===== src/rtl/float_div_seq_if.sv =====
// Operand/result handshake bundle for float_div_seq: valid/ready on the operand side
// and on the result side, operands and result in packed {sign, exp, frac} format.
interface float_div_seq_if #(
  parameter int unsigned EXP_W  = 8,
  parameter int unsigned FRAC_W = 23
);
  localparam int unsigned W = 1 + EXP_W + FRAC_W;

  logic         in_valid;
  logic         in_ready;
  logic [W-1:0] a;
  logic [W-1:0] b;
  logic         out_valid;
  logic         out_ready;
  logic [W-1:0] result;
  logic [4:0]   flags;

  modport master (
    output in_valid, a, b, out_ready,
    input  in_ready, out_valid, result, flags
  );

  modport slave (
    input  in_valid, a, b, out_ready,
    output in_ready, out_valid, result, flags
  );
endinterface


===== src/rtl/float_div_seq.sv =====
// Multi-cycle IEEE-754 divider (a / b, round-to-nearest-even) using restoring division,
// one quotient bit per cycle; subnormal operands and results flush to zero.
module float_div_seq #(
  parameter int unsigned EXP_W  = 8,
  parameter int unsigned FRAC_W = 23,
  parameter int unsigned BIAS   = 127
) (
  input  logic           clk,
  input  logic           rst_n,
  float_div_seq_if.slave bus
);
  localparam int unsigned W  = 1 + EXP_W + FRAC_W;
  localparam int unsigned MW = FRAC_W + 1;
  localparam int unsigned QW = FRAC_W + 3;
  localparam int unsigned EW = EXP_W + 2;
  localparam int unsigned CW = $clog2(QW);

  localparam logic signed [EW-1:0] EXP_MAX  = EW'((2 ** EXP_W) - 1);
  localparam logic signed [EW-1:0] EXP_ZERO = '0;
  localparam logic signed [EW-1:0] EXP_ONE  = EW'(1);
  localparam logic signed [EW-1:0] EXP_BIAS = EW'(BIAS);

  typedef enum logic [2:0] {
    S_IDLE,
    S_CHECK,
    S_DIV,
    S_NORM,
    S_ROUND,
    S_DONE
  } state_t;

  state_t state_q, state_d;

  logic [W-1:0]           a_q, a_d;
  logic [W-1:0]           b_q, b_d;
  logic                   sign_q, sign_d;
  logic                   special_q, special_d;
  logic [W-1:0]           spec_res_q, spec_res_d;
  logic [4:0]             spec_flg_q, spec_flg_d;
  logic signed [EW-1:0]   exp_q, exp_d;
  logic [MW:0]            rem_q, rem_d;
  logic [QW-1:0]          quo_q, quo_d;
  logic [CW-1:0]          cnt_q, cnt_d;
  logic [W-1:0]           result_q, result_d;
  logic [4:0]             flags_q, flags_d;

  logic                   in_ready, out_valid;

  // Operand classification
  logic [EXP_W-1:0]  ea, eb;
  logic [FRAC_W-1:0] fa, fb;
  logic              sa, sb;
  logic              a_zero, b_zero, a_inf, b_inf, a_nan, b_nan;
  logic [MW-1:0]     mb;

  assign sa     = a_q[W-1];
  assign sb     = b_q[W-1];
  assign ea     = a_q[W-2 -: EXP_W];
  assign eb     = b_q[W-2 -: EXP_W];
  assign fa     = a_q[FRAC_W-1:0];
  assign fb     = b_q[FRAC_W-1:0];
  assign a_zero = (ea == '0);
  assign b_zero = (eb == '0);
  assign a_inf  = (ea == '1) && (fa == '0);
  assign b_inf  = (eb == '1) && (fb == '0);
  assign a_nan  = (ea == '1) && (fa != '0);
  assign b_nan  = (eb == '1) && (fb != '0);
  assign mb     = {1'b1, fb};

  // Restoring step: a set bit means the divisor fits; diff stays below mb so it fits in MW bits
  logic          fits;
  logic [MW-1:0] diff;

  assign fits = (rem_q >= {1'b0, mb});
  assign diff = fits ? (rem_q[MW-1:0] - mb) : rem_q[MW-1:0];

  // Rounding: hidden bit is always set after NORM, so the carry out of the fraction
  // is the carry out of the whole significand and leaves a zero fraction behind
  logic                 guard, rnd, sticky, round_up, carry, inexact;
  logic [FRAC_W:0]      frac_sum;
  logic signed [EW-1:0] exp_r;

  assign guard    = quo_q[1];
  assign rnd      = quo_q[0];
  assign sticky   = (rem_q != '0);
  assign round_up = guard & (rnd | sticky | quo_q[2]);
  assign frac_sum = {1'b0, quo_q[QW-2:2]} + {{FRAC_W{1'b0}}, round_up};
  assign carry    = frac_sum[FRAC_W];
  assign inexact  = guard | rnd | sticky;
  assign exp_r    = exp_q + $signed({{(EW-1){1'b0}}, carry});

  always_ff @(posedge clk or negedge rst_n) begin
    if (!rst_n) begin
      state_q <= S_IDLE;
    end else begin
      state_q <= state_d;
    end
  end

  // Specials detour through ROUND so their result lands two edges after accept
  always_comb begin
    state_d = state_q;
    unique case (state_q)
      S_IDLE:  if (bus.in_valid) state_d = S_CHECK;
      S_CHECK: state_d = special_d ? S_ROUND : S_DIV;
      S_DIV:   if (cnt_q == '0) state_d = S_NORM;
      S_NORM:  state_d = S_ROUND;
      S_ROUND: state_d = S_DONE;
      S_DONE:  if (bus.out_ready) state_d = S_IDLE;
      default: state_d = S_IDLE;
    endcase
  end

  always_comb begin
    in_ready  = (state_q == S_IDLE);
    out_valid = (state_q == S_DONE);
  end

  assign bus.in_ready  = in_ready;
  assign bus.out_valid = out_valid;
  assign bus.result    = result_q;
  assign bus.flags     = flags_q;

  always_comb begin
    a_d        = a_q;
    b_d        = b_q;
    sign_d     = sign_q;
    special_d  = special_q;
    spec_res_d = spec_res_q;
    spec_flg_d = spec_flg_q;
    exp_d      = exp_q;
    rem_d      = rem_q;
    quo_d      = quo_q;
    cnt_d      = cnt_q;
    result_d   = result_q;
    flags_d    = flags_q;
    unique case (state_q)
      S_IDLE: begin
        if (bus.in_valid) begin
          a_d = bus.a;
          b_d = bus.b;
        end
      end
      S_CHECK: begin
        sign_d     = sa ^ sb;
        special_d  = 1'b1;
        spec_flg_d = '0;
        exp_d      = $signed({2'b00, ea}) - $signed({2'b00, eb}) + EXP_BIAS;
        rem_d      = {2'b01, fa};
        quo_d      = '0;
        cnt_d      = CW'(QW - 1);
        if (a_nan || b_nan || (a_zero && b_zero) || (a_inf && b_inf)) begin
          spec_res_d = {1'b0, {EXP_W{1'b1}}, 1'b1, {(FRAC_W-1){1'b0}}};
          spec_flg_d = 5'b10000;
        end else if (a_inf) begin
          spec_res_d = {sa ^ sb, {EXP_W{1'b1}}, {FRAC_W{1'b0}}};
        end else if (b_zero) begin
          spec_res_d = {sa ^ sb, {EXP_W{1'b1}}, {FRAC_W{1'b0}}};
          spec_flg_d = 5'b01000;
        end else if (a_zero || b_inf) begin
          spec_res_d = {sa ^ sb, {(W-1){1'b0}}};
        end else begin
          special_d = 1'b0;
        end
      end
      S_DIV: begin
        rem_d = {diff, 1'b0};
        quo_d = {quo_q[QW-2:0], fits};
        cnt_d = cnt_q - CW'(1);
      end
      S_NORM: begin
        if (!quo_q[QW-1]) begin
          quo_d = {quo_q[QW-2:0], 1'b0};
          exp_d = exp_q - EXP_ONE;
        end
      end
      S_ROUND: begin
        if (special_q) begin
          result_d = spec_res_q;
          flags_d  = spec_flg_q;
        end else if (exp_r >= EXP_MAX) begin
          result_d = {sign_q, {EXP_W{1'b1}}, {FRAC_W{1'b0}}};
          flags_d  = 5'b00101;
        end else if (exp_r <= EXP_ZERO) begin
          result_d = {sign_q, {(W-1){1'b0}}};
          flags_d  = 5'b00011;
        end else begin
          result_d = {sign_q, exp_r[EXP_W-1:0], frac_sum[FRAC_W-1:0]};
          flags_d  = {4'b0000, inexact};
        end
      end
      default: ;
    endcase
  end

  always_ff @(posedge clk or negedge rst_n) begin
    if (!rst_n) begin
      a_q        <= '0;
      b_q        <= '0;
      sign_q     <= 1'b0;
      special_q  <= 1'b0;
      spec_res_q <= '0;
      spec_flg_q <= '0;
      exp_q      <= '0;
      rem_q      <= '0;
      quo_q      <= '0;
      cnt_q      <= '0;
      result_q   <= '0;
      flags_q    <= '0;
    end else begin
      a_q        <= a_d;
      b_q        <= b_d;
      sign_q     <= sign_d;
      special_q  <= special_d;
      spec_res_q <= spec_res_d;
      spec_flg_q <= spec_flg_d;
      exp_q      <= exp_d;
      rem_q      <= rem_d;
      quo_q      <= quo_d;
      cnt_q      <= cnt_d;
      result_q   <= result_d;
      flags_q    <= flags_d;
    end
  end
endmodule


===== src/flat_wrapper.sv =====
// flat-port wrapper written by rule: the top's interface ports become plain ports
module float_div_seq_flat 
#(
  parameter int unsigned EXP_W  = 8,
  parameter int unsigned FRAC_W = 23,
  parameter int unsigned BIAS   = 127
)
  (clk, rst_n, bus_in_valid, bus_a, bus_b, bus_out_ready, bus_in_ready, bus_out_valid, bus_result, bus_flags);
  float_div_seq_if #(.EXP_W(EXP_W), .FRAC_W(FRAC_W)) bus_i ();
  input  logic clk;
  input  logic rst_n;
  input wire logic [$bits(bus_i.in_valid)-1:0] bus_in_valid;
  input wire logic [$bits(bus_i.a)-1:0] bus_a;
  input wire logic [$bits(bus_i.b)-1:0] bus_b;
  input wire logic [$bits(bus_i.out_ready)-1:0] bus_out_ready;
  output wire logic [$bits(bus_i.in_ready)-1:0] bus_in_ready;
  output wire logic [$bits(bus_i.out_valid)-1:0] bus_out_valid;
  output wire logic [$bits(bus_i.result)-1:0] bus_result;
  output wire logic [$bits(bus_i.flags)-1:0] bus_flags;
  assign bus_i.in_valid = bus_in_valid;
  assign bus_i.a = bus_a;
  assign bus_i.b = bus_b;
  assign bus_i.out_ready = bus_out_ready;
  assign bus_in_ready = bus_i.in_ready;
  assign bus_out_valid = bus_i.out_valid;
  assign bus_result = bus_i.result;
  assign bus_flags = bus_i.flags;
  float_div_seq #(.EXP_W(EXP_W), .FRAC_W(FRAC_W), .BIAS(BIAS)) u_core (.clk(clk), .rst_n(rst_n), .bus(bus_i));
endmodule

===== config.mk =====
export PLATFORM = asap7
export DESIGN_NAME = float_div_seq_flat
export DESIGN_NICKNAME = d
export VERILOG_FILES = /design/src/rtl/float_div_seq_if.sv /design/src/rtl/float_div_seq.sv /design/src/flat_wrapper.sv
export SDC_FILE = /design/constraint.sdc
export NUM_CORES = 1
export LEC_CHECK = 0
export ABC_AREA = 1
export BUFFER_PORTS_ARGS = -buffer_cell BUFx4_ASAP7_75t_R
export CAP_MARGIN = 25
export CORE_ASPECT_RATIO = 2
export CORE_MARGIN = 0.75
export CORE_UTILIZATION = 45
export CORNER = TC
export CTS_BUF_LIST = BUFx16f_ASAP7_75t_R
export CTS_CLUSTER_DIAMETER = 20
export DETAILED_ROUTE_END_ITERATION = 16
export GPL_TIMING_DRIVEN = 0
export PLACE_DENSITY_LB_ADDON = 0.3
export SLEW_MARGIN = 20
export SYNTH_ARGS = -nofsm -noshare
export SYNTH_HDL_FRONTEND = slang
export SYNTH_SLANG_ARGS = --single-unit

===== constraint.sdc =====
# times in ps, capacitances in fF
create_clock -name clk -period 1170 [get_ports clk]
set_input_delay 58.5 -clock clk [delete_from_list [all_inputs] [get_ports clk]]
set_output_delay 58.5 -clock clk [all_outputs]
set_load 2 [all_outputs]

## Word level (Yosys, flattened, before mapping)

Index checks and enable logic that the tools add are counted.

| cells by class | value |
|---|---|
| $add $sub $neg | 7 |
| order comparisons | 3 |
| equal/unequal tests | 11 |
| muxes and demuxes | 30 |
| bitwise operators | 6 |
| reduce and logical (&&, ||, !) cells | 28 |

Operators by type and width:

| operator | count |
|---|---|
| 32-bit 2-to-1 mux | 5 |
| 26-bit one-hot mux with 3 select lines | 1 |
| 31-bit 2-to-1 mux | 2 |
| 25-bit one-hot mux with 2 select lines | 1 |
| 23-bit zero test | 2 |
| 23-bit nonzero test | 2 |
| 26-bit 2-to-1 mux | 1 |
| 25-bit by 24-bit greater-or-equal comparator with 1-bit output | 1 |
| 25-bit nonzero test | 1 |
| 23-bit by 1-bit adder with 24-bit output | 1 |
| 24-bit 2-to-1 mux | 1 |
| 24-bit subtractor | 1 |
| 5-bit 2-to-1 mux | 4 |
| 10-bit one-hot mux with 2 select lines | 1 |
| 3-bit one-hot mux with 6 select lines | 1 |
| 8-bit equality test (second input constant) | 2 |
| 8-bit zero test | 2 |
| 3-bit 2-to-1 mux | 4 |
| 10-bit by 2-bit adder with 10-bit output | 1 |
| 10-bit by 8-bit adder with 10-bit output (second input constant) | 1 |
| 10-bit by 9-bit greater-or-equal comparator with 1-bit output (second input constant) | 1 |
| 10-bit by 1-bit <= comparator with 1-bit output (second input constant) | 1 |
| 10-bit 2-to-1 mux | 1 |
| 5-bit one-hot mux with 2 select lines | 1 |
| other kinds (23) | 46 |

| word-level totals | value |
|---|---|
| flip-flop bits (word level) | 209 |
| input bits | 68 |
| output and inout port bits | 39 |
| word-level logic and storage cells | 99 |

## Depth between registers and ports, before layout

Gate-level depths: netlist of the first run.

| logic depth | value |
|---|---|
| word-level depth | 10 |
| depth in mapped cells | 15 |
| mapped depth without buffers | 15 |

## Worst setup path after synthesis of the first run

OpenSTA, ideal clock, no wires.

| timing path | value |
|---|---|
| path type | register to register |
| start | register u_core.a_q[24] |
| end | register u_core.exp_q[8] |
| library setup time | 27.4 ps |
| arrival time | 470.2 ps |
| data required time | 1142.6 ps |
| slack | 672.4 ps |
| cell stages (with the launch flop) | 15 |
| path buffers | 0 |
| clock period less this slack | 497.6 ps |
| path through | DFFASRHQNx1 XOR2x2 AO21x1 OA21x2 FAx1 INVx1 FAx1 FAx1 FAx1 FAx1 FAx1 AOI21x1 OA21x2 OAI21x1 OAI21x1 |

| between the ends | value |
|---|---|
| longest elaborated chain between the ends | 3 |

Ends and longest elaborated chain:

| element | line | source |
|---|---|---|
| start, declared | float_div_seq.sv:34 | `logic [W-1:0] a_q, a_d;` |
| start signal, assigned | float_div_seq.sv:198 | `a_q <= '0;` |
| start signal, assigned | float_div_seq.sv:211 | `a_q <= a_d;` |
| 8-bit by 8-bit subtractor with 9-bit output | float_div_seq.sv:148 | `exp_d = $signed({2'b00, ea}) - $signed({2'b00, eb}) + EXP_BIAS;` |
| 10-bit by 8-bit adder with 10-bit output | float_div_seq.sv:148 |  |
| 10-bit one-hot mux with 2 select lines | float_div_seq.sv:137 | `unique case (state_q)` |
| end signal, assigned | float_div_seq.sv:217 | `exp_q <= exp_d;` |
| end, declared | float_div_seq.sv:40 | `logic signed [EW-1:0] exp_q, exp_d;` |

No other way between the ends.
A chain may end at the register's enable or synchronous reset.

## Final worst setup path of the first run

Ends and elaborated chain as after synthesis.

==> qor.yml, run 1 <==
clocking:
  cts_max_path_buffers: 2
  clk_latency_ps: 64
  cts_buffers: 17
  postCtsSetupBuffers: 0
  cts_sinks: 177
  h-tree-depth: 4
  cts_root_buffer: "BUFx16f"
  cts_tree: "built"
  clkTransAtPathRegs_ps: 15
die:
  initial_core_util: 0.454
  fp-row-count: 102
  die_h_um: 29.3
  ioPinCount: 107
  die_w_um: 15.4
  core_um2: 382
  die_area_um2: 450
layout:
  regArea_um2: 67.1
  drive_gt1_frac: 0.239
  postLayoutCellArea_um2: 207
  post-route-util: 0.541
  stdcell_count: 1834
  multi_input_area_um2: 93.1
  most-common-layout-cells: "211 x INVx1, 177 x DFFASRHQNx1, 177 x TIEHIx1, 139 x NAND2x1, 105 x BUFx4"
  fill_cells: 2008
  nNetsFinal: 1692
  area_growth_pct: 19.2
  diodes: 0
  layout_commonest_cell: "INVx1"
routing:
  drtIter0Drc: 251
  dr_wl_m4_um: 234
  totalWireLength_mm: 4.06
  num_vias: 12100
  wl_m2_mm: 1.09
  wire_per_inst_um: 2.21
  first_pass_iters: 4
  wl_m3_mm: 2.58
  vias_per_cell: 6.60
  antenna_left: 0
  drc: 0
power:
  leakage_nw: 147
  p_per_area_nw_per_um2: 6570
  p_total_mw: 1.36
  ir_worst_vdd_mv: 2.38
logic_synthesis:
  synth_cell_types: 37
  yosysSeqAreaShare: 0.387
  syn_area_um2: 174
  yosysTopAreaCellShare: 0.387
  synth_warnings: 1
  synthTopCellsByArea: "DFFASRHQNx1 39%, NAND2x1 7.0%, OAI21x1 6.3%, INVx1 5.3%, NOR2x1 5.2%"
  yosys.area.top_type: "DFFASRHQNx1"
  synth_seq_cells: 177
  avgSynthCellArea_um2: 0.132
  syn_inst: 1312
worst_setup_path:
  critPathKind: "flop to flop"
  worstPathArrival_ps: 571
  cp.required_ps: 1207
  crit_path_max_fanout: 5
  cp-start-kind: "flop"
  critPathCaptureType: "flop"
global_route:
  grt_max_degree: 52
  grt.overflow.total: 0
  grt_pass1_wl_mm: 6.15
  grt_pass1_vias: 11800
  gr-usage-all-layers: 0.113
timing:
  setup-tns-final_ps: 0
  fin_skew_ps: 8.09
  rsz0062_at_grt: "false"
  tightestPinTransition_ps: 112
  setup_viol: 0
  slew_violations: 0
  fmax_ghz: 1.87
  hold_slack_ps: 11.8
  period_minus_slack_ps: 534
  slew_headroom: 0.649
  setup_ws_ps: 636
  hold_viol: 0
  finalCritPeriodShare: 0.457
flow_run:
  cap_violations: 0
place:
  place_area_um2: 199
  placed_cells: 1801
  gp_congestion: 0.653
  place_ws_ps: 637
  dp_hpwl_mm: 3.44
  io_buffers: 106
status:
  run_status: "complete, no violations"
hold_path:
  hp-class: "input pin to async pin"
cells by family (layout without fill, tap and decap cells):
kind of cell               count (synthesis)  after routing  synth area share
adders and majority gates                  8              8           0.00899
xor gates and xnor gates                  71             71            0.0656
DFF                                      177            177             0.387
buffers and inverters                    264            406            0.0764
other                                      1            177          0.000252
AOI/OAI and AO/OA                        368            368             0.232
and+or+nand+nor                          423            423             0.230
sequential cells by signal (all words and copies together), names as in the netlist:
signal             count
u_core.special_q       1
u_core.cnt_q           5
u_core.quo_q          26
u_core.bus.flags       5
u_core.sign_q          1
u_core.state_q         3
u_core.a_q            32
u_core.b_q            32
u_core.exp_q          10
u_core.bus.result     32
u_core.rem_q          25
u_core.spec_flg_q      2
u_core.spec_res_q      3
final cells by class:
type                    count  share of cell area
well taps                 204              0.0288
tie cells                 177              0.0374
flip-flops and latches    177               0.324
inverters                 212              0.0450
clock buffers              17              0.0264
clock inverters            15             0.00959
multi-input cells         870               0.450
repair buffers            110              0.0592
plain buffers              52              0.0190
metal layers:
layer | global-route usage | share of wire | vias to the layer above
M7 | 0 | 0 | -
M6 | 0 | 0 | 2
M5 | 0.0367 | 0.037 | 4
M4 | 0.0183 | 0.058 | 88
M3 | 0.296 | 0.64 | 555
M2 | 0.182 | 0.27 | 6771
M1 | - | - | 4684
timing repair:
| item | 4_1_cts | 5_1_grt |
|---|---|---|
| resized for setup | 0 | 0 |
| hold buffers | 1 | 0 |
| hold endpoints to repair | 27 | 0 |
Yosys cell counts:
| cell type | count |
|---|---|
| INVx1 | 210 |
| DFFASRHQNx1 | 177 |
| NAND2x1 | 139 |
| NOR2x1 | 103 |
| OAI21x1 | 93 |
| AO21x1 | 90 |
| AOI21x1 | 77 |
| AND3x1 | 67 |
| OA21x2 | 60 |
| XOR2x2 | 54 |
| BUFx2 | 50 |
| AND2x2 | 44 |
| AO22x1 | 30 |
| XNOR2x2 | 17 |
| OR3x1 | 14 |
| AND4x1 | 13 |
| NAND3x1 | 9 |
| AND5x1 | 7 |
| FAx1 | 7 |
| OAI22x1 | 6 |
| NOR3x1 | 5 |
| AO32x1 | 4 |
| NAND2x2 | 4 |
| OR4x1 | 4 |
| AOI22x1 | 3 |
| NAND3x2 | 3 |
| NOR2x2 | 3 |
| OA211x2 | 3 |
| OR2x2 | 3 |
| OR5x1 | 3 |
| AO221x1 | 2 |
| BUFx6f | 2 |
| NOR3x2 | 2 |
| INVx2 | 1 |
| INVx3 | 1 |
| MAJx2 | 1 |
| TIEHIx1 | 1 |
power by group:
part	switching [mW]	total, mW	internal, mW
registers	0.0721	0.322	0.250
clock network	0.0814	0.187	0.106
logic	0.491	0.849	0.358
critical path: stages, from the launching register on:
cell and delay [ps]:
DFFASRHQNx1 76, XOR2x2 41, AO21x1 23, OA21x2 19
FAx1 21, INVx1 19, FAx1 33, FAx1 34
FAx1 39, FAx1 35, FAx1 89, AOI21x1 29
OA21x2 28, OAI21x1 11, OAI21x1 11
final timing paths:
path | startpoint | to | slack [ps] | cells after the start
min in group clk | bus_a[10] | u_core.a_q[10]$_DFFE_PN0P_ | 24 | 2
worst max-delay path | u_core.a_q[24]$_DFFE_PN0P_ | u_core.exp_q[8]$_DFFE_PN0P_ | 636 | 14
worst min-delay path | rst_n | u_core.quo_q[22]$_DFFE_PN0P_ | 12 | 2
worst min register to register | u_core.bus.flags[3]$_DFFE_PN0P_ | u_core.bus.flags[3]$_DFFE_PN0P_ | 56 | 1
worst max register to register | u_core.a_q[24]$_DFFE_PN0P_ | u_core.exp_q[8]$_DFFE_PN0P_ | 636 | 14
max in group asynchronous | rst_n | u_core.b_q[7]$_DFFE_PN0P_ | 1049 | 3
Power figures use the tool's default switching activity.
==> inputs of run 2 (changes only) <==
--- a/config.mk
+++ b/config.mk
@@ -5,7 +5,7 @@
 export SDC_FILE = /design/constraint.sdc
 export NUM_CORES = 1
 export LEC_CHECK = 0
-export ABC_AREA = 1
+export ABC_AREA = 0
 export BUFFER_PORTS_ARGS = -buffer_cell BUFx4_ASAP7_75t_R
 export CAP_MARGIN = 25
 export CORE_ASPECT_RATIO = 2
==> constraint.sdc (replaced) <==
# times in ps, capacitances in fF
create_clock -name clk -period 450 [get_ports clk]
set_input_delay 22.5 -clock clk [delete_from_list [all_inputs] [get_ports clk]]
set_output_delay 22.5 -clock clk [all_outputs]
set_load 2 [all_outputs]
==> run 2 against run 1 <==
Against the previous run: the flow now finishes with violations (negative setup slack); register-to-register slack worse by 680 ps; synthesized cell count fell by 16%; worst hold slack got worse by 11 ps; final cell count decreased by 5.9%; die area fell by 7.9%; synthesized area shrank 8.5%; cell area decreased by 2.8%; first-iteration DRC count up 4.8%.
==> qor.yml, run 2 <==
status:
  run_status: "complete, but fails checks"
  violations: "negative setup slack"
logic_synthesis:
  yosys.area_share.simple: 0.203
  synth_compound_area_frac: 0.222
  yosys.area.top_type: "DFFASRHQNx1"
  synth.most_common_cell: "DFFASRHQNx1"
  synth-xor-area-share: 0.0748
  yosys-top-cells-count: "177 x DFFASRHQNx1, 119 x AO21x1, 102 x INVx1, 77 x NOR2x1, 74 x NAND2x1"
  yosysTopAreaCellShare: 0.423
  synth_warnings: 1
  synth_seq_cells: 177
  ys_async_sr_fraction: 1.00
  synth-adder-area-share: 0.0173
  yosysSeqAreaShare: 0.423
  synth_comb_area_leader: "compound AO/OA/AOI/OAI gates"
  synthTopCellsByArea: "DFFASRHQNx1 42%, AO21x1 6.6%, XNOR2x2 5.9%, NOR2x1 4.2%, NAND2x1 4.1%"
  avgSynthCellArea_um2: 0.145
  syn_inst: 1096
  synthFlopType: "DFFASRHQNx1"
  syn_area_um2: 159
  synth_cell_types: 39
timing:
  fin_skew_ps: 8.00
  fmax_ghz: 2.04
  slew_headroom: 0.400
  setup_ws_ps: -41.3
  period_minus_slack_ps: 491
  slew_violations: 0
  rsz0062_at_grt: "true"
  setup_viol: 26
  hold_viol: 0
  finalCritPeriodShare: 1.09
  tightestPinTransition_ps: 192
layout:
  postLayoutCellArea_um2: 201
  fill_cells: 1720
  stdcell_count: 1726
  nNetsFinal: 1592
  drive_gt1_frac: 0.364
  area_growth_pct: 26.7
  most-common-layout-cells: "177 x DFFASRHQNx1, 177 x TIEHIx1, 129 x BUFx2, 119 x AO21x1, 105 x BUFx4"
  diodes: 0
place:
  placed_cells: 1577
  place_area_um2: 184
  gp_congestion: 0.598
  io_buffers: 106
  dp_hpwl_mm: 2.56
die:
  die_area_um2: 415
  die_w_um: 14.8
  fp-row-count: 98
  ioPinCount: 107
  die_h_um: 28.1
  initial_core_util: 0.453
  core_um2: 350
worst_setup_path:
  crit_path_max_fanout: 3
  critPathKind: "flop to flop"
  slowest_stage: "DFFASRHQNx1"
  rrSetupSlack_ps: -41
  slowest_delay_ps: 62
  critPathMostFrequentCell: "FAx1"
  cp.required_ps: 488
  cp-start-kind: "flop"
  path_cells: "INVx1, AND2x2, MAJx2, FAx1, INVx1, FAx1, FAx1, FAx1, FAx1, FAx1, BUFx3, AOI21x1, NOR2x1, OA21x2, OAI21x1"
  critPathCaptureType: "flop"
  worstPathArrival_ps: 530
global_route:
  grt.overflow.total: 0
  grt_max_degree: 68
  grt_pass1_wl_mm: 5.42
  grt_pass1_vias: 10900
  gr-usage-all-layers: 0.101
clocking:
  cts_buffers: 17
  clk_latency_ps: 63
  cts_max_path_buffers: 2
  clkTransAtPathRegs_ps: 13
  cts_tree: "built"
  h-tree-depth: 4
  cts_sinks: 177
  cts_root_buffer: "BUFx16f"
routing:
  vias_per_cell: 6.90
  first_pass_iters: 4
  drc: 0
  num_vias: 11900
  wire_per_inst_um: 1.98
  drtIter0Drc: 263
  antenna_left: 0
  totalWireLength_mm: 3.41
power:
  p_total_mw: 3.55
  ir_worst_vdd_mv: 5.99
  leakage_nw: 146
  p_per_area_nw_per_um2: 17600
flow_run:
  cap_violations: 0
hold_path:
  hp-class: "input pin to async pin"
-- run 2: changes by cell type in the layout (fill, tap and decap cells not counted), sizes merged, moves of 19 or more --
cell,previous run,this run
XNOR2,17,58
OAI21,93,21
OA21,60,21
NOR2,106,77
NAND2,143,74
AO21,90,119
INV,224,116
AO32,4,23
OA211,3,40
BUF,179,310
AOI21,77,10
AND3,67,33
OAI22,6,31
XOR2,54,16
-- run 2: kinds of logic (layout without fill, tap and decap cells) --
group | Yosys count | count (layout)
other cells | 1 | 177
xor+xnor | 74 | 74
flops | 177 | 177
buf+inv | 169 | 427
fa+ha+maj | 17 | 17
compound gates | 309 | 309
simple gates | 349 | 349
-- run 2: final timing paths --
check | end | startpoint | depth (start not counted)
min reg2reg | u_core.bus.result[26]$_DFFE_PN0P_ | u_core.bus.result[26]$_DFFE_PN0P_ | 1
min | u_core.b_q[14]$_DFFE_PN0P_ | rst_n | 4
max | u_core.exp_q[8]$_DFFE_PN0P_ | u_core.b_q[23]$_DFFE_PN0P_ | 15
min in group clk | u_core.b_q[28]$_DFFE_PN0P_ | bus_b[28] | 3
max reg2reg | u_core.exp_q[8]$_DFFE_PN0P_ | u_core.b_q[23]$_DFFE_PN0P_ | 15
max in group asynchronous | u_core.bus.result[25]$_DFFE_PN0P_ | rst_n | 6
-- run 2: layout make-up --
class	count	area, um^2	area share
timing repair buffer	228	21.7	0.108
sequential	177	67.1	0.334
buffer	65	5.00	0.0249
multi-input combinational	749	82.7	0.411
inverter	102	4.48	0.0223
tap	196	5.72	0.0284
clock inverter	15	1.21	0.00602
clock buffer	17	5.45	0.0271
tie	177	7.74	0.0385
-- run 2: routing by layer --
layer | wire length, um | up-vias | global-route usage
M1 | - | 4466 | -
M2 | 1220 | 6691 | 0.236
M3 | 1830 | 693 | 0.217
M4 | 313 | 56 | 0.0211
M5 | 53 | 0 | 0.0180
M6 | 0 | 0 | 0
M7 | 0 | - | 0
-- run 2: per-stage QoR --
stage | hold slack [ps] | setup TNS (ps) | setup WS, ps | utilization
after CTS | 0.124 | -939 | -46.1 | 0.568
after global placement | 54.7 | -1446 | -69.6 | 0.523
final | 1.23 | -258 | -41.3 | 0.574
after floorplan | 1.34 | -576 | -47.8 | -
after detailed placement | 26.6 | -1543 | -74.4 | 0.526
after global routing | 1.43 | -461 | -64.5 | 0.574
-- run 2: timing repair --
item,CTS,global route
cloned,2,0
pin swaps,19,13
hold buffers,70,0
resized for setup,21,5
endpoints found under the setup margin,40,48
endpoints found under the hold margin,108,0
setup buffers,21,26
-- run 2: critical path: cells and delay by family (launching register included) --
family	cells	cell delay [ps]
compound gates	3	54
fa+ha+maj	7	249
flops	1	62
simple gates	2	37
buf+inv	3	63
-- run 2: report_power, final --
group,internal [mW],switching [mW],total [mW]
clock network,0.268,0.194,0.462
logic,1.18,1.03,2.21
registers,0.664,0.207,0.871
==> inputs of run 3 (changes only) <==
==> constraint.sdc (replaced) <==
# times in ps, capacitances in fF
create_clock -name clk -period 450 [get_ports clk]
set_input_delay 45 -clock clk [delete_from_list [all_inputs] [get_ports clk]]
set_output_delay 45 -clock clk [all_outputs]
set_load 2 [all_outputs]
==> run 3 against run 2 <==
Against the previous run: the flow still finishes with violations (negative setup slack); critical path depth did not move; combinational power barely moved; sequential share of layout area rose by 0.84 points; clock-buffer cell count did not move; maximum frequency barely moved; wire length fell by 0.65%; register-to-register slack barely moved; worst setup slack got worse by 0.30 ps; first-iteration DRC count rose by 9.5%; largest cell class unchanged; largest power group unchanged.
==> qor.yml, run 3 (synthesis results as in run 2) <==
power:
  power.switching_mw: 1.43
  seqPwrFrac: 0.246
  p_comb_frac: 0.623
  internal-power_mw: 2.11
  swShare: 0.404
  ir_worst_vdd_mv: 5.98
  p_per_area_nw_per_um2: 18000
  clkPwrFrac: 0.131
  leakage_nw: 141
clocking:
  cts_tree: "built"
  cts_sinks: 177
  h-tree-depth: 4
  cts_max_path_buffers: 2
  clk_latency_ps: 62
  cts_root_buffer: "BUFx16f"
  cts_buffers: 17
  clkTransAtPathRegs_ps: 14
worst_setup_path:
  cp.required_ps: 488
  crit_path_max_fanout: 3
  cp-start-kind: "flop"
  r2r-end: "u_core.exp_q[8]$_DFFE_PN0P_"
  critPathKind: "flop to flop"
  r2r-start: "u_core.b_q[23]$_DFFE_PN0P_"
  rrSetupSlack_ps: -42
  worstPathArrival_ps: 529
  critPathCaptureType: "flop"
  reg2reg_depth: 15
layout:
  area_growth_pct: 23.5
  post-route-util: 0.560
  drive_gt1_frac: 0.334
  stdcell_count: 1658
  postLayoutCellArea_um2: 196
  most-common-layout-cells: "177 x DFFASRHQNx1, 177 x TIEHIx1, 119 x AO21x1, 105 x BUFx4, 104 x INVx1"
  diodes: 0
  nNetsFinal: 1524
die:
  die_h_um: 28.1
  ioPinCount: 107
  initial_core_util: 0.453
  fp-row-count: 98
  core_um2: 350
  die_area_um2: 415
  die_w_um: 14.8
global_route:
  grt_pass1_vias: 10600
  gr-usage-all-layers: 0.0999
  grt_pass1_wl_mm: 5.33
  grt_max_degree: 68
  grt.overflow.total: 0
timing:
  setup_ws_ps: -41.6
  tightestPinTransition_ps: 111
  setup_viol: 26
  slew_violations: 0
  fmax_ghz: 2.03
  period_minus_slack_ps: 492
  slew_headroom: 0.653
  fin_skew_ps: 7.62
  hold_slack_ps: 11.4
  setup-tns-final_ps: -268
  rsz0062_at_grt: "true"
  finalCritPeriodShare: 1.09
  hold_viol: 0
place:
  gp_congestion: 0.598
  dp_hpwl_mm: 2.56
  place_area_um2: 184
  io_buffers: 106
  placed_cells: 1577
routing:
  vias_per_cell: 7.00
  totalWireLength_mm: 3.39
  num_vias: 11600
  antenna_left: 0
  first_pass_iters: 4
  drtIter0Drc: 288
  wire_per_inst_um: 2.04
  drc: 0
hold_path:
  min_path_cells: 2
  hold_end: "u_core.b_q[30]$_DFFE_PN0P_"
  hold_start: "bus_b[30]"
  hp-class: "input pin to flop"
status:
  run_status: "complete, but fails checks"
  violations: "negative setup slack"
flow_run:
  cap_violations: 0
[run 3: worst max path at each step]
stage | to | start | slack (ps) | depth (start not counted)
after floorplan | u_core.exp_q[8]$_DFFE_PN0P_ | u_core.b_q[23]$_DFFE_PN0P_ | -48 | 14
after global placement | u_core.exp_q[8]$_DFFE_PN0P_ | u_core.a_q[23]$_DFFE_PN0P_ | -70 | 13
after detailed placement | u_core.exp_q[8]$_DFFE_PN0P_ | u_core.b_q[23]$_DFFE_PN0P_ | -74 | 14
after CTS | u_core.exp_q[8]$_DFFE_PN0P_ | u_core.b_q[23]$_DFFE_PN0P_ | -46 | 15
after global routing | u_core.exp_q[8]$_DFFE_PN0P_ | u_core.b_q[23]$_DFFE_PN0P_ | -65 | 15
final | u_core.exp_q[8]$_DFFE_PN0P_ | u_core.b_q[23]$_DFFE_PN0P_ | -42 | 15
[run 3: layout make-up]
class                      count  area, um^2
clock buffer                  17        5.45
inverter                     102        4.48
clock inverter                15        1.21
tie                          177        7.74
timing repair buffer         160        16.7
buffer                        65        5.00
multi-input combinational    749        82.7
tap                          196        5.72
sequential                   177        67.1
fill                        1755         154
[run 3: repair_timing]
item,CTS,global route
hold buffers,1,1
setup buffers,21,26
setup endpoints to repair,40,48
pin swaps,19,13
gates resized for setup,21,5
hold endpoints to repair,40,2
cloned,2,0
[run 3: critical path: stages (launching register included)]
cell,delay (ps)
DFFASRHQNx1,63
INVx1,16
AND2x2,24
MAJx2,30
FAx1,21
INVx1,20
FAx1,32
FAx1,34
FAx1,37
FAx1,34
FAx1,61
BUFx3,28
AOI21x1,18
NOR2x1,14
OA21x2,25
OAI21x1,12
[run 3: power groups by stage]
stage / Sequential [mW] / Clock (mW) / Combinational (mW)
after floorplan: 0.850 / 0 / 1.85
after global placement: 0.888 / 0 / 2.06
after detailed placement: 0.890 / 0 / 2.09
after CTS: 0.874 / 0.466 / 2.16
after global routing: 0.886 / 0.481 / 2.30
final: 0.871 / 0.462 / 2.20
[run 3: metrics by stage]
| stage | setup WS, ps | total power [mW] |
|---|---|---|
| 2_1_floorplan | -47.8 | 2.70 |
| 3_3_place_gp | -69.6 | 2.95 |
| 3_5_place_dp | -74.4 | 2.98 |
| 4_1_cts | -46.1 | 3.50 |
| 5_1_grt | -64.5 | 3.66 |
| 6_report | -41.6 | 3.54 |
[run 3: routing by layer]
metal / vias up / routed length, um / share of wire / GRT usage
M6: 0 / 0 / 0 / 0
M5: 0 / 59 / 0.017 / 0.0190
M1: 4329 / - / - / -
M7: - / 0 / 0 / 0
M2: 6558 / 1200 / 0.36 / 0.232
M4: 51 / 326 / 0.096 / 0.0238
M3: 663 / 1800 / 0.53 / 0.212
